===== src/rtl/dreg_arb_pkg.sv =====
// Shared types and constants for the shared-register write arbiter.
package dreg_arb_pkg;

    typedef enum logic [1:0] {
        ST_IDLE  = 2'd0,
        ST_WRITE = 2'd1,
        ST_HOLD  = 2'd2
    } arb_state_e;

    localparam int CNT_W = 4;

endpackage


===== src/rtl/dreg_cell.sv =====
// Enable-gated D cell with synchronous active-high reset.
module dreg_cell (
    input  logic clk_i,
    input  logic rst_i,
    input  logic en_i,
    input  logic d_i,
    output logic q_o
);

    always_ff @(posedge clk_i) begin
        if (rst_i) begin
            q_o <= 1'b0;
        end else if (en_i) begin
            q_o <= d_i;
        end
    end

endmodule


===== src/rtl/rr_pick.sv =====
// Round-robin pick: first set request at or above ptr_i, wrapping at N-1.
module rr_pick #(
    parameter int N = 4
) (
    input  logic [N-1:0]         req_i,
    input  logic [$clog2(N)-1:0] ptr_i,
    output logic [$clog2(N)-1:0] idx_o,
    output logic                 valid_o
);

    localparam int IW = $clog2(N);

    int j;

    // Scan from the farthest offset down so the nearest hit overwrites.
    always_comb begin
        idx_o   = '0;
        valid_o = 1'b0;
        j       = 0;
        for (int k = N - 1; k >= 0; k--) begin
            j = int'(ptr_i) + k;
            if (j >= N) begin
                j = j - N;
            end
            if (req_i[IW'(j)]) begin
                idx_o   = IW'(j);
                valid_o = 1'b1;
            end
        end
    end

endmodule


===== src/rtl/dreg_write_arbiter.sv =====
// Round-robin arbiter granting N requesters write access to one shared
// register, with a post-write lock-out of HOLD cycles.
module dreg_write_arbiter
    import dreg_arb_pkg::*;
#(
    parameter int N     = 4,
    parameter int WIDTH = 8,
    parameter int HOLD  = 2
) (
    input  logic                   CLK,
    input  logic                   RST,
    input  logic [N-1:0]           REQ,
    input  logic [N*WIDTH-1:0]     WDATA,
    output logic [N-1:0]           ACK,
    output logic [$clog2(N)-1:0]   GNT_ID,
    output logic                   BUSY,
    output logic [WIDTH-1:0]       Q
);

    localparam int IW = $clog2(N);

    arb_state_e       state_q, state_d;
    logic [IW-1:0]    gnt_q, gnt_d;
    logic [IW-1:0]    ptr_q, ptr_d;
    logic [CNT_W-1:0] cnt_q, cnt_d;

    logic             en;
    logic [WIDTH-1:0] d;
    logic [IW-1:0]    pick_idx;
    logic             pick_valid;
    logic [WIDTH-1:0] wd [N];

    for (genvar i = 0; i < N; i++) begin : g_wd
        assign wd[i] = WDATA[i*WIDTH +: WIDTH];
    end

    rr_pick #(.N(N)) u_pick (
        .req_i   (REQ),
        .ptr_i   (ptr_q),
        .idx_o   (pick_idx),
        .valid_o (pick_valid)
    );

    always_ff @(posedge CLK) begin
        if (RST) begin
            state_q <= ST_IDLE;
            gnt_q   <= '0;
            ptr_q   <= '0;
            cnt_q   <= '0;
        end else begin
            state_q <= state_d;
            gnt_q   <= gnt_d;
            ptr_q   <= ptr_d;
            cnt_q   <= cnt_d;
        end
    end

    always_comb begin
        state_d = state_q;
        gnt_d   = gnt_q;
        ptr_d   = ptr_q;
        cnt_d   = cnt_q;
        en      = 1'b0;
        ACK     = '0;
        unique case (state_q)
            ST_IDLE: begin
                if (pick_valid) begin
                    state_d = ST_WRITE;
                    gnt_d   = pick_idx;
                end
            end
            ST_WRITE: begin
                // A withdrawn request forfeits the slot without moving the pointer.
                if (REQ[gnt_q]) begin
                    en         = 1'b1;
                    ACK[gnt_q] = 1'b1;
                    if (gnt_q == IW'(N - 1)) begin
                        ptr_d = '0;
                    end else begin
                        ptr_d = gnt_q + 1'b1;
                    end
                    if (HOLD > 0) begin
                        state_d = ST_HOLD;
                        cnt_d   = CNT_W'(HOLD - 1);
                    end else begin
                        state_d = ST_IDLE;
                    end
                end else begin
                    state_d = ST_IDLE;
                end
            end
            ST_HOLD: begin
                if (cnt_q == '0) begin
                    state_d = ST_IDLE;
                end else begin
                    cnt_d = cnt_q - 1'b1;
                end
            end
            default: begin
                state_d = ST_IDLE;
            end
        endcase
    end

    assign d      = wd[gnt_q];
    assign BUSY   = (state_q != ST_IDLE);
    assign GNT_ID = gnt_q;

    for (genvar b = 0; b < WIDTH; b++) begin : g_cell
        dreg_cell u_cell (
            .clk_i (CLK),
            .rst_i (RST),
            .en_i  (en),
            .d_i   (d[b]),
            .q_o   (Q[b])
        );
    end

endmodule


===== config.mk =====
export PLATFORM = ihp-sg13g2
export DESIGN_NAME = dreg_write_arbiter
export DESIGN_NICKNAME = d
export VERILOG_FILES = /design/src/rtl/dreg_arb_pkg.sv /design/src/rtl/dreg_cell.sv /design/src/rtl/rr_pick.sv /design/src/rtl/dreg_write_arbiter.sv
export SDC_FILE = /design/constraint.sdc
export NUM_CORES = 1
export LEC_CHECK = 0
export ABC_AREA = 1
export BUFFER_PORTS_ARGS = -buffer_cell sg13g2_buf_2
export CAP_MARGIN = 30
export CORE_MARGIN = 22
export CORE_UTILIZATION = 45
export CTS_CLUSTER_DIAMETER = 50
export DETAILED_ROUTE_END_ITERATION = 10
export GPL_TIMING_DRIVEN = 0
export PLACE_DENSITY = 0.71
export SLEW_MARGIN = 5
export SYNTH_ARGS = -nofsm -noshare
export SYNTH_HDL_FRONTEND = slang
export SYNTH_HIERARCHICAL = 1
export SYNTH_SLANG_ARGS = --single-unit

===== constraint.sdc =====
create_clock -name CLK -period 1.15 [get_ports CLK]
set_clock_uncertainty 0.15 [all_clocks]
set_input_delay 0.0575 -clock CLK [delete_from_list [all_inputs] [get_ports CLK]]
set_output_delay 0.0575 -clock CLK [all_outputs]
set_load 0.03 [all_outputs]

==> results of run 1 <==
[metal layers]
| layer | track usage [%] | vias up |
|---|---|---|
| Metal5 | 0 | - |
| Metal4 | 0.0996 | 0 |
| Metal3 | 8.05 | 52 |
| Metal2 | 19.8 | 676 |
| Metal1 | - | 902 |
[cells in the final DEF, fill, tap and decap left out, drive strengths merged]
cell | netlist | final
a21oi | 7 | 7
a22oi | 11 | 11
buf | 1 | 103
dfrbpq | 18 | 18
inv | 52 | 54
nand2 | 66 | 66
nand2b | 2 | 2
nand3 | 8 | 8
nor2 | 28 | 28
nor2b | 14 | 14
nor3 | 4 | 4
o21ai | 7 | 7
tiehi | 9 | 18
xnor2 | 1 | 1
xor2 | 1 | 1
[kinds of logic (layout without fill, tap and decap cells)]
group | count (synthesis) | after routing
AO/OA/AOI/OAI | 25 | 25
XOR/XNOR | 2 | 2
buffers and inverters | 53 | 157
flip-flops | 18 | 18
other | 9 | 18
AND/OR/NAND/NOR | 122 | 122
[state kept, by name (all words and copies together), names as in the netlist]
| register | flops |
|---|---|
| GNT_ID | 2 |
| g_cell.u_cell/q_o | 8 |
| state_q | 2 |
| cnt_q | 4 |
| ptr_q | 2 |
[final timing paths]
path,slack [ns],startpoint,end
max,-0.21,GNT_ID[0],ACK[0]
min reg2reg,0.16,cnt_q[3],cnt_q[3]
max reg2reg,-0.20,GNT_ID[0],g_cell[7].u_cell/q_o
min,0.04,RST,ptr_q[0]
[power breakdown]
part           internal (mW)  total (mW)  switching [mW]
logic                  0.710        1.44           0.734
registers               1.01        1.08          0.0694
clock network          0.175       0.328           0.154
total                   1.90        2.86           0.957
[final cells by class]
class	instances	area (sq um)
Buffer	1	45.4
Multi-Input combinational cell	149	1480
Clock inverter	2	10.9
Sequential cell	18	889
Timing Repair Buffer	96	1080
Fill cell	303	1760
Tie cell	18	131
Inverter	52	365
Clock buffer	6	79.8
[worst register-to-register path: stages (launching register included)]
cell      delay [ns]
dfrbpq_2        0.25
nand2_2         0.08
nor2b_1         0.06
nor2_1          0.05
nand2_1         0.06
nand2_2         0.06
buf_8           0.09
inv_8           0.03
buf_16          0.06
buf_1           0.11
buf_16          0.10
inv_2           0.03
nand2_2         0.03
nor2b_2         0.09
[timing repair]
action | in CTS | in global routing
pin swaps | 16 | 13
endpoints found under the hold margin | 0 | 0
setup buffers | 57 | 9
gates resized for setup | 57 | 14
endpoints found under the setup margin | 19 | 22
==> impl_metrics.prom, run 1 <==
# TYPE chip_impl_metric gauge
chip_impl_info{name="run_status",value="complete, but fails checks"} 1
chip_impl_info{name="failed_checks",value="negative setup slack"} 1
chip_impl_metric{name="num_rows",unit=""} 20
chip_impl_info{name="synth_top_area_cell",value="dfrbpq_1"} 1
chip_impl_metric{name="final_cells",unit=""} 342
chip_impl_metric{name="wl_per_cell",unit="microns"} 20.3
chip_impl_metric{name="syn_area_per_cell",unit="sq um"} 11.9
chip_impl_metric{name="total_number_of_vias",unit=""} 1630
chip_impl_metric{name="synth-seq-area-share",unit="%"} 32.5
chip_impl_metric{name="grt_start_max_net_pins",unit=""} 9
chip_impl_metric{name="clk_transition_reported_paths",unit="ns"} 0.04
chip_impl_metric{name="htreeDepth",unit=""} 2
chip_impl_metric{name="num_antenna_cells",unit=""} 0
chip_impl_metric{name="final_nets",unit=""} 379
chip_impl_info{name="yosys.cell_count.top_type",value="nand2_1"} 1
chip_impl_metric{name="antenna_violations_before_repair",unit=""} 0
chip_impl_metric{name="worstSetupPathDepth",unit=""} 11
chip_impl_metric{name="final_cell_area",unit="sq um"} 4080
chip_impl_info{name="holdCritPathClass",value="input pin to flip-flop"} 1
chip_impl_metric{name="timing.slew.headroom",unit="%"} 91.3
chip_impl_info{name="timing.critical_path.cells",value="nand2_2 > nor2b_1 > nor2_1 > nand2_1 > nand2_2 > buf_8 > inv_8 > buf_16 > nand2_2 > nor2_2 > buf_8"} 1
chip_impl_metric{name="setup_tns_after_final_layout",unit="ns"} -2.24
chip_impl_info{name="postSynth.topFlopCell",value="dfrbpq_1"} 1
chip_impl_metric{name="synthMuxAreaShare",unit="%"} 0
chip_impl_metric{name="synth_xor_xnor_area_share",unit="%"} 1.07
chip_impl_metric{name="die_h",unit="microns"} 122
chip_impl_info{name="yosys-top-cells-area",value="dfrbpq_1 32%, nand2_2 13%, nand2_1 9.1%"} 1
chip_impl_metric{name="area.growth.synth_to_final",unit="%"} 50.3
chip_impl_metric{name="drt_drc_violations_left",unit=""} 0
chip_impl_metric{name="top_level_ports",unit=""} 53
chip_impl_metric{name="grt_pass1_wl",unit="microns"} 10500
chip_impl_metric{name="power_leakage",unit="nW"} 144
chip_impl_metric{name="sum_of_net_half_perimeters_after_detailed_placement",unit="microns"} 5030
chip_impl_metric{name="metal4RoutedLength",unit="microns"} 312
chip_impl_metric{name="detail_route.first_pass.iterations",unit=""} 4
chip_impl_metric{name="cts-hold-fix-buffers",unit=""} 0
chip_impl_metric{name="initial_utilization",unit="%"} 46.5
chip_impl_metric{name="synth_top_area_share",unit="%"} 32.5
chip_impl_metric{name="finalHoldViolations",unit=""} 0
chip_impl_info{name="cp_common_cell",value="nand2_2"} 1
chip_impl_metric{name="maxSlewViolCount",unit=""} 0
chip_impl_metric{name="cts_made_buffers",unit=""} 5
chip_impl_metric{name="taps",unit=""} 0
chip_impl_metric{name="setup_viol",unit=""} 19
chip_impl_metric{name="cp.required",unit="ns"} 0.94
chip_impl_metric{name="die_area",unit="sq um"} 14800
chip_impl_metric{name="synth_seq_cells",unit=""} 18
chip_impl_metric{name="groute.usage.overall",unit="%"} 6.60
chip_impl_metric{name="clock_latency",unit="ns"} 0.19
chip_impl_metric{name="port-buffer-count",unit=""} 52
chip_impl_metric{name="drtAntennaViolNets",unit=""} 0
chip_impl_metric{name="yosys_warn_count",unit=""} 12
chip_impl_metric{name="dpl.cell_count",unit=""} 298
chip_impl_metric{name="utilization",unit="%"} 69.8
chip_impl_info{name="synth_comb_area_leader",value="simple AND/OR/NAND/NOR gates"} 1
chip_impl_info{name="timing.critical_path.from_type",value="flip-flop"} 1
chip_impl_info{name="root_buffer",value="buf_4"} 1
chip_impl_metric{name="synth_cell_types",unit=""} 22
chip_impl_metric{name="max_cap_viols",unit=""} 0
chip_impl_metric{name="yosys.area_share.simple",unit="%"} 41.2
chip_impl_metric{name="worst-endpoint-arrival",unit="ns"} 1.15
chip_impl_metric{name="worstPathBufferInverterCount",unit=""} 4
chip_impl_metric{name="finalWirelength",unit="microns"} 6940
chip_impl_metric{name="die_width",unit="microns"} 122
chip_impl_metric{name="layout_worst_path_cycle_share",unit="%"} 118
chip_impl_metric{name="gpl.final_weighted_congestion",unit=""} 0.485
chip_impl_info{name="end_kind",value="output pin"} 1
chip_impl_metric{name="dpl_cell_area",unit="sq um"} 3320
chip_impl_metric{name="via_to_cell_ratio",unit=""} 4.77
chip_impl_metric{name="grt_overflow_total",unit=""} 0
chip_impl_info{name="top_layer_used",value="Metal4"} 1
chip_impl_metric{name="wire_length_on_metal2",unit="microns"} 4390
chip_impl_metric{name="worst_reg2reg_path_depth",unit=""} 13
chip_impl_metric{name="clockBufferDepth",unit=""} 2
chip_impl_info{name="top_family_by_delay_on_critical_path",value="simple AND/OR/NAND/NOR gates"} 1
chip_impl_info{name="rsz0062_at_grt",value="yes"} 1
chip_impl_metric{name="number_of_max_fanout_violations_in_the_final_report",unit=""} 0
chip_impl_metric{name="clock-sinks",unit=""} 18
chip_impl_metric{name="total_power",unit="mW"} 2.86
chip_impl_metric{name="p_per_area",unit="nW/um^2"} 700
chip_impl_metric{name="preCtsSetupSlack",unit="ns"} -0.320
chip_impl_metric{name="fp.coreArea",unit="sq um"} 5840
chip_impl_metric{name="synth_compound_gate_area_share",unit="%"} 9.08
chip_impl_metric{name="tightestPinTransition",unit="ns"} 0.217
chip_impl_metric{name="period_minus_slack",unit="ns"} 1.36
chip_impl_info{name="crit_type",value="flip-flop to output pin"} 1
chip_impl_metric{name="max_freq",unit="MHz"} 734
chip_impl_metric{name="setup_ws",unit="ns"} -0.212
chip_impl_metric{name="cells_on_worst_hold_path",unit=""} 3
chip_impl_metric{name="metal3WireLength",unit="microns"} 2240
chip_impl_metric{name="slowest_delay",unit="ns"} 0.25
chip_impl_metric{name="syn-instance-count",unit=""} 229
chip_impl_metric{name="layout-drive-gt1-share",unit="%"} 48.8
chip_impl_metric{name="worst_hold_slack",unit="ns"} 0.0416
chip_impl_metric{name="post_synthesis_instance_area",unit="sq um"} 2710
chip_impl_info{name="tritoncts",value="built"} 1
chip_impl_info{name="synth_top_cells_by_count",value="34 x nand2_1, 32 x inv_1, 32 x nand2_2"} 1
chip_impl_metric{name="initialDrtViolationCount",unit=""} 105
chip_impl_metric{name="worst-path-max-fanout",unit=""} 6
chip_impl_metric{name="vias_in_the_first_global_route",unit=""} 1650
chip_impl_info{name="cpMaxStageDelayCell",value="dfrbpq_2"} 1
chip_impl_metric{name="ir_drop_worst_case_vdd",unit="mV"} 10.3
(Power assumes the default switching activity.)
==> run 2, diff against run 1 <==
--- a/config.mk
+++ b/config.mk
@@ -13,7 +13,7 @@
 export CTS_CLUSTER_DIAMETER = 50
 export DETAILED_ROUTE_END_ITERATION = 10
 export GPL_TIMING_DRIVEN = 0
-export PLACE_DENSITY = 0.71
+export PLACE_DENSITY = 0.74
 export SLEW_MARGIN = 5
 export SYNTH_ARGS = -nofsm -noshare
 export SYNTH_HDL_FRONTEND = slang
==> run 2 against run 1 <==
  * The flow still finishes with violations (negative setup slack)
  * Clock-buffer cell count is the same
  * Die area stayed put
  * Register-to-register slack better by 0.03 ns
  * Hold slack improved by 0.012 ns
  * Critical path depth rose by 1
  * Non-clock buffer count down 1
  * Combinational power about the same
  * Cell count decreased by 0.29%
  * Cell area is 0.49% lower
  * Total power rose by 0.78%
  * Largest power group unchanged
==> impl_metrics.prom, run 2 (synthesis results as in run 1) <==
# TYPE chip_impl_metric gauge
chip_impl_info{name="run_status",value="complete, but fails checks"} 1
chip_impl_info{name="failed_checks",value="negative setup slack"} 1
chip_impl_info{name="root_buffer",value="buf_4"} 1
chip_impl_metric{name="pwr-share-clk",unit="%"} 11.7
chip_impl_metric{name="htreeDepth",unit=""} 2
chip_impl_metric{name="cts_made_buffers",unit=""} 5
chip_impl_metric{name="num_rows",unit=""} 20
chip_impl_metric{name="clock_latency",unit="ns"} 0.19
chip_impl_info{name="holdCritPathClass",value="input pin to flip-flop"} 1
chip_impl_info{name="timing.critical_path.cells",value="inv_4 > nand2_2 > nor2b_2 > nor2_2 > nand2_2 > nand2_2 > buf_8 > inv_8 > buf_16 > nand2_2 > nor2_2 > buf_8"} 1
chip_impl_metric{name="ir_drop_worst_case_vdd",unit="mV"} 4.20
chip_impl_metric{name="drt_drc_violations_left",unit=""} 0
chip_impl_metric{name="p_per_area",unit="nW/um^2"} 709
chip_impl_info{name="most_common_cell_after_layout_fill_and_taps_aside",value="buf_2"} 1
chip_impl_metric{name="cells_on_worst_hold_path",unit=""} 5
chip_impl_info{name="worst_r2r_start",value="GNT_ID[1]"} 1
chip_impl_metric{name="final_cell_area",unit="sq um"} 4060
chip_impl_info{name="crit_type",value="flip-flop to output pin"} 1
chip_impl_metric{name="slowest_delay",unit="ns"} 0.24
chip_impl_metric{name="power.net_switching",unit="mW"} 0.986
chip_impl_metric{name="maxSlewViolCount",unit=""} 0
chip_impl_info{name="top_family_by_delay_on_critical_path",value="simple AND/OR/NAND/NOR gates"} 1
chip_impl_metric{name="gpl.final_weighted_congestion",unit=""} 0.505
chip_impl_metric{name="utilization",unit="%"} 69.5
chip_impl_info{name="cpMaxStageDelayCell",value="dfrbpq_2"} 1
chip_impl_metric{name="die_h",unit="microns"} 122
chip_impl_metric{name="cp.required",unit="ns"} 0.94
chip_impl_metric{name="rrSetupSlack",unit="ns"} -0.17
chip_impl_info{name="timing.critical_path.from_type",value="flip-flop"} 1
chip_impl_metric{name="taps",unit=""} 0
chip_impl_metric{name="worst-path-max-fanout",unit=""} 6
chip_impl_info{name="tritoncts",value="built"} 1
chip_impl_metric{name="timing.slew.headroom",unit="%"} 91.7
chip_impl_metric{name="worstPathBufferInverterCount",unit=""} 5
chip_impl_metric{name="port-buffer-count",unit=""} 52
chip_impl_metric{name="area.growth.synth_to_final",unit="%"} 49.5
chip_impl_metric{name="wl_per_cell",unit="microns"} 22.0
chip_impl_metric{name="finalWirelength",unit="microns"} 7520
chip_impl_metric{name="detail_route.first_pass.iterations",unit=""} 4
chip_impl_metric{name="final_nets",unit=""} 378
chip_impl_metric{name="finalHoldViolations",unit=""} 0
chip_impl_metric{name="clockBufferDepth",unit=""} 2
chip_impl_metric{name="period_minus_slack",unit="ns"} 1.34
chip_impl_metric{name="initialDrtViolationCount",unit=""} 129
chip_impl_metric{name="final_cells",unit=""} 341
chip_impl_metric{name="drtAntennaViolNets",unit=""} 0
chip_impl_metric{name="fp.coreArea",unit="sq um"} 5840
chip_impl_info{name="largest_registers_ranked_by_flip_flop_count",value="g_cell.u_cell/q_o: 8 flops, cnt_q: 4 flops"} 1
chip_impl_metric{name="internal_power",unit="mW"} 1.89
chip_impl_metric{name="dpl.cell_count",unit=""} 298
chip_impl_metric{name="p_sw_share",unit="%"} 34.3
chip_impl_metric{name="power_leakage",unit="nW"} 148
chip_impl_metric{name="largest_register_ffs",unit=""} 8
chip_impl_metric{name="clk_transition_reported_paths",unit="ns"} 0.05
chip_impl_metric{name="seq_power_share",unit="%"} 37.6
chip_impl_metric{name="setup_ws",unit="ns"} -0.188
chip_impl_metric{name="number_of_max_fanout_violations_in_the_final_report",unit=""} 0
chip_impl_metric{name="total_power",unit="mW"} 2.88
chip_impl_metric{name="worst-endpoint-arrival",unit="ns"} 1.13
chip_impl_metric{name="tightestPinTransition",unit="ns"} 0.208
chip_impl_metric{name="worst_reg2reg_path_depth",unit=""} 13
chip_impl_info{name="hold_path.startpoint",value="RST"} 1
chip_impl_metric{name="via_to_cell_ratio",unit=""} 5.11
chip_impl_metric{name="num_antenna_cells",unit=""} 0
chip_impl_metric{name="worstSetupPathDepth",unit=""} 12
chip_impl_metric{name="max_freq",unit="MHz"} 747
chip_impl_info{name="rsz0062_at_grt",value="yes"} 1
chip_impl_info{name="hold_path_end",value="g_cell[7].u_cell/q_o"} 1
chip_impl_info{name="layout.cells.most_common_list",value="50 x buf_2, 39 x nand2_2, 32 x buf_1"} 1
chip_impl_metric{name="initial_utilization",unit="%"} 46.5
chip_impl_metric{name="power.share.combinational",unit="%"} 50.7
chip_impl_metric{name="grt_pass1_wl",unit="microns"} 10300
chip_impl_metric{name="grt_overflow_total",unit=""} 0
chip_impl_metric{name="top_level_ports",unit=""} 53
chip_impl_info{name="cp_common_cell",value="nand2_2"} 1
chip_impl_metric{name="max_cap_viols",unit=""} 0
chip_impl_metric{name="sum_of_net_half_perimeters_after_detailed_placement",unit="microns"} 4870
chip_impl_metric{name="vias_in_the_first_global_route",unit=""} 1710
chip_impl_info{name="reg2reg_to",value="g_cell[3].u_cell/q_o"} 1
chip_impl_metric{name="layout-drive-gt1-share",unit="%"} 51.3
chip_impl_metric{name="dpl_cell_area",unit="sq um"} 3320
chip_impl_metric{name="die_area",unit="sq um"} 14800
chip_impl_metric{name="total_number_of_vias",unit=""} 1744
chip_impl_metric{name="grt_start_max_net_pins",unit=""} 9
chip_impl_metric{name="layout_worst_path_cycle_share",unit="%"} 116
chip_impl_metric{name="antenna_violations_before_repair",unit=""} 0
chip_impl_metric{name="setup_viol",unit=""} 17
chip_impl_metric{name="die_width",unit="microns"} 122
chip_impl_info{name="max_flop_register",value="g_cell.u_cell/q_o"} 1
chip_impl_info{name="end_kind",value="output pin"} 1
chip_impl_metric{name="clock-sinks",unit=""} 18
chip_impl_metric{name="groute.usage.overall",unit="%"} 6.48
run 2: cell types whose count changed in the layout (fill, tap and decap cells not counted), sizes merged:
cell	previous run	this run
buf	103	102
run 2: cell type report:
| class | instances | area [sq um] |
|---|---|---|
| fillers | 286 | 1780 |
| multi-input cells | 149 | 1510 |
| repair buffers | 96 | 1090 |
| flip-flops and latches | 18 | 887 |
| inverters | 52 | 356 |
| tie cells | 18 | 131 |
| clock buffers | 6 | 79.8 |
| clock inverters | 2 | 10.9 |
run 2: worst max path at each step:
stage / startpoint / to
2_1_floorplan: GNT_ID[1] / g_cell[0].u_cell/q_o
3_3_place_gp: GNT_ID[1] / ACK[0]
3_5_place_dp: GNT_ID[1] / ACK[0]
4_1_cts: GNT_ID[0] / ACK[0]
5_1_grt: GNT_ID[1] / ACK[0]
6_report: GNT_ID[1] / ACK[0]
run 2: worst reg2reg max path, stage by stage, from the launching register on:
cell and delay (ns):
dfrbpq_2 0.24, inv_4 0.04, nand2_2 0.05, nor2b_2 0.06, nor2_2 0.04, nand2_2 0.04, nand2_2 0.06, buf_8 0.09
inv_8 0.03, buf_1 0.12, buf_16 0.11, inv_2 0.04, nand2_2 0.03, nor2b_2 0.09
run 2: timing repair:
item                       4_1_cts  5_1_grt
setup endpoints to repair       19       21
gates resized for setup         40       41
setup buffers                   43        9
hold buffers                     0        0
pin swaps                        5       13
run 2: per-layer routing:
layer	global-route usage (%)	routed length [microns]
Metal2	18.5	4350
Metal3	8.77	2610
Metal4	0	556
Metal5	0	0
run 2: power groups by stage:
| stage | Sequential, mW | Clock [mW] | Combinational [mW] |
|---|---|---|---|
| after floorplan | 1.15 | 0 | 0.690 |
| after global placement | 1.09 | 0 | 0.974 |
| after detailed placement | 1.09 | 0 | 1.01 |
| after CTS | 1.08 | 0.338 | 1.29 |
| after global routing | 1.09 | 0.368 | 1.57 |
| final | 1.08 | 0.337 | 1.46 |
run 2: through the flow:
stage                     setup WS [ns]  setup TNS, ns  hold WS (ns)
after floorplan                 0.00570              0       -0.0398
after global placement           -0.111          -1.02         0.131
after detailed placement         -0.310          -4.06         0.133
after CTS                        -0.166          -1.59        0.0544
after global routing             -0.271          -3.66        0.0569
final                            -0.188          -2.27        0.0532
==> run 3, diff against run 2 <==
--- a/config.mk
+++ b/config.mk
@@ -6,14 +6,13 @@
 export NUM_CORES = 1
 export LEC_CHECK = 0
 export ABC_AREA = 1
-export BUFFER_PORTS_ARGS = -buffer_cell sg13g2_buf_2
 export CAP_MARGIN = 30
 export CORE_MARGIN = 22
 export CORE_UTILIZATION = 45
 export CTS_CLUSTER_DIAMETER = 50
 export DETAILED_ROUTE_END_ITERATION = 10
+export DONT_BUFFER_PORTS = 1
 export GPL_TIMING_DRIVEN = 0
-export PLACE_DENSITY = 0.74
 export SLEW_MARGIN = 5
 export SYNTH_ARGS = -nofsm -noshare
 export SYNTH_HDL_FRONTEND = slang
==> run 3 against run 2 <==
  * The run still ends with negative setup slack unresolved
  * Register-to-register slack got worse by 0.10 ns
  * Routed wire length fell by 10%
  * Worst setup slack got worse by 0.095 ns
  * Flip-flop and latch count did not move
  * Combinational power fell by 21%
==> impl_metrics.prom, run 3 (synthesis results as in run 1) <==
# TYPE chip_impl_metric gauge
chip_impl_metric{name="initialDrtViolationCount",unit=""} 106
chip_impl_metric{name="top_level_ports",unit=""} 53
chip_impl_metric{name="max_freq",unit="MHz"} 698
chip_impl_info{name="largest_registers_ranked_by_flip_flop_count",value="g_cell.u_cell/q_o: 8 flops, cnt_q: 4 flops"} 1
chip_impl_metric{name="timing.slew.headroom",unit="%"} 85.3
chip_impl_metric{name="num_antenna_cells",unit=""} 0
chip_impl_metric{name="antenna_violations_before_repair",unit=""} 0
chip_impl_metric{name="worst-endpoint-arrival",unit="ns"} 1.23
chip_impl_metric{name="metal3WireLength",unit="microns"} 2750
chip_impl_metric{name="setup_viol",unit=""} 22
chip_impl_metric{name="largest_register_ffs",unit=""} 8
chip_impl_metric{name="cts_made_buffers",unit=""} 5
chip_impl_metric{name="p_per_area",unit="nW/um^2"} 764
chip_impl_metric{name="grt_overflow_total",unit=""} 0
chip_impl_metric{name="tightestPinTransition",unit="ns"} 0.368
chip_impl_metric{name="total_number_of_vias",unit=""} 1510
chip_impl_metric{name="groute.usage.overall",unit="%"} 6.06
chip_impl_metric{name="vias_in_the_first_global_route",unit=""} 1474
chip_impl_metric{name="wl_per_cell",unit="microns"} 23.2
chip_impl_metric{name="die_width",unit="microns"} 122
chip_impl_info{name="timing.critical_path.from_type",value="flip-flop"} 1
chip_impl_metric{name="layout-drive-gt1-share",unit="%"} 39.9
chip_impl_metric{name="maxSlewViolCount",unit=""} 0
chip_impl_info{name="layout.cells.most_common_list",value="37 x nand2_2, 30 x inv_1, 30 x buf_1"} 1
chip_impl_info{name="root_buffer",value="buf_4"} 1
chip_impl_metric{name="sum_of_net_half_perimeters_after_detailed_placement",unit="microns"} 4400
chip_impl_metric{name="taps",unit=""} 0
chip_impl_info{name="worstSetupStartpoint",value="GNT_ID[1]"} 1
chip_impl_metric{name="htreeDepth",unit=""} 2
chip_impl_metric{name="clock_latency",unit="ns"} 0.19
chip_impl_metric{name="final_nets",unit=""} 329
chip_impl_metric{name="power_leakage",unit="nW"} 172
chip_impl_metric{name="drtAntennaViolNets",unit=""} 0
chip_impl_info{name="rsz0062_at_grt",value="yes"} 1
chip_impl_metric{name="worst_reg2reg_path_depth",unit=""} 12
chip_impl_info{name="most_common_cell_after_layout_fill_and_taps_aside",value="nand2_2"} 1
chip_impl_metric{name="finalHoldViolations",unit=""} 0
chip_impl_metric{name="clock-sinks",unit=""} 18
chip_impl_metric{name="grt_pass1_wl",unit="microns"} 9470
chip_impl_metric{name="grt_start_max_net_pins",unit=""} 14
chip_impl_metric{name="period_minus_slack",unit="ns"} 1.43
chip_impl_metric{name="via_to_cell_ratio",unit=""} 5.19
chip_impl_metric{name="gpl.final_weighted_congestion",unit=""} 0.601
chip_impl_metric{name="num_rows",unit=""} 20
chip_impl_metric{name="cells_on_worst_hold_path",unit=""} 6
chip_impl_metric{name="drt_drc_violations_left",unit=""} 0
chip_impl_metric{name="rrSetupSlack",unit="ns"} -0.27
chip_impl_metric{name="area.growth.synth_to_final",unit="%"} 27.9
chip_impl_metric{name="detail_route.first_pass.iterations",unit=""} 4
chip_impl_metric{name="worst-path-max-fanout",unit=""} 7
chip_impl_metric{name="clockBufferDepth",unit=""} 2
chip_impl_metric{name="utilization",unit="%"} 59.4
chip_impl_metric{name="setup_ws",unit="ns"} -0.283
chip_impl_info{name="max_flop_register",value="g_cell.u_cell/q_o"} 1
chip_impl_info{name="run_status",value="complete, but fails checks"} 1
chip_impl_metric{name="port-buffer-count",unit=""} 0
chip_impl_metric{name="max_cap_viols",unit=""} 0
chip_impl_metric{name="cp.required",unit="ns"} 0.94
chip_impl_metric{name="metal4RoutedLength",unit="microns"} 316
chip_impl_metric{name="layout_worst_path_cycle_share",unit="%"} 125
chip_impl_info{name="crit_type",value="flip-flop to output pin"} 1
chip_impl_metric{name="fill_cell_total_of_the_finished_layout",unit=""} 321
chip_impl_info{name="end_kind",value="output pin"} 1
chip_impl_metric{name="fp.coreArea",unit="sq um"} 5840
chip_impl_metric{name="die_area",unit="sq um"} 14800
chip_impl_metric{name="wire_length_on_metal2",unit="microns"} 3670
chip_impl_metric{name="setup_tns_after_final_layout",unit="ns"} -4.45
chip_impl_metric{name="initial_utilization",unit="%"} 46.5
chip_impl_metric{name="die_h",unit="microns"} 122
chip_impl_metric{name="finalWirelength",unit="microns"} 6740
chip_impl_info{name="reg2reg_to",value="g_cell[1].u_cell/q_o"} 1
chip_impl_info{name="holdCritPathClass",value="input pin to flip-flop"} 1
chip_impl_metric{name="ir_drop_worst_case_vdd",unit="mV"} 10.8
chip_impl_metric{name="number_of_max_fanout_violations_in_the_final_report",unit=""} 0
chip_impl_info{name="failed_checks",value="negative setup slack"} 1
chip_impl_info{name="worst_r2r_start",value="GNT_ID[1]"} 1
chip_impl_info{name="critical_path.endpoint",value="ACK[0]"} 1
chip_impl_info{name="tritoncts",value="built"} 1
chip_impl_metric{name="clk_transition_reported_paths",unit="ns"} 0.04
run 3: cell types whose count changed in the layout (fill, tap and decap cells not counted), sizes merged:
| cell | previous run | this run |
|---|---|---|
| buf | 102 | 49 |
| dlygate4sd3 | 0 | 3 |
run 3: repair_timing:
action	CTS	global route
gates cloned	0	0
setup endpoints to repair	22	22
hold buffers	3	0
pin swaps	12	12
resized for setup	42	17
setup buffers	62	9
endpoints found under the hold margin	18	0
run 3: worst min path at each step:
stage          startpoint                    to
6_report         WDATA[5]  g_cell[5].u_cell/q_o
3_5_place_dp          RST              ptr_q[1]
2_1_floorplan         RST              ptr_q[0]
3_3_place_gp          RST            state_q[0]
5_1_grt         WDATA[13]  g_cell[5].u_cell/q_o
4_1_cts         WDATA[18]  g_cell[2].u_cell/q_o
run 3: area by class of cell:
class                      count  area, sq um  share of cell area [%]
multi-input combinational    149         1480                    42.6
sequential                    18          889                    25.6
timing repair buffer          47          526                    15.2
inverter                      52          363                    10.5
tie                           18          131                    3.76
clock buffer                   5         72.6                    2.09
clock inverter                 2         10.9                   0.314
run 3: metal layers:
layer / global-route usage (%) / up-vias / share of wire [%]
Metal3: 9.14 / 57 / 41
Metal2: 16.0 / 654 / 54
Metal4: 0 / 0 / 4.7
Metal5: 0 / - / 0
Metal1: - / 799 / -
run 3: where the power goes:
group,total [mW],internal [mW],switching [mW]
Sequential,1.17,1.02,0.157
Combinational,1.16,0.542,0.617
Clock,0.323,0.165,0.158
run 3: through the flow:
step	instance area (sq um)	total power, mW	setup WS (ns)	hold WS [ns]	instances
after floorplan	2790	1.84	0.00570	-0.0398	238
after global placement	2790	1.97	-0.178	-0.0249	238
after CTS	3360	2.55	-0.230	0.00230	286
after detailed placement	2830	2.01	-0.353	-0.0236	244
after global routing	3470	2.79	-0.353	0.0180	291
final	3470	2.65	-0.283	0.00338	291
run 3: critical path: stages, from the launching register on:
cell,delay (ns)
dfrbpq_2,0.28
nor3_1,0.18
nor2_1,0.08
nand2_1,0.05
nand2_2,0.06
buf_8,0.09
inv_8,0.03
buf_16,0.06
nand2_2,0.05
nor2_2,0.14
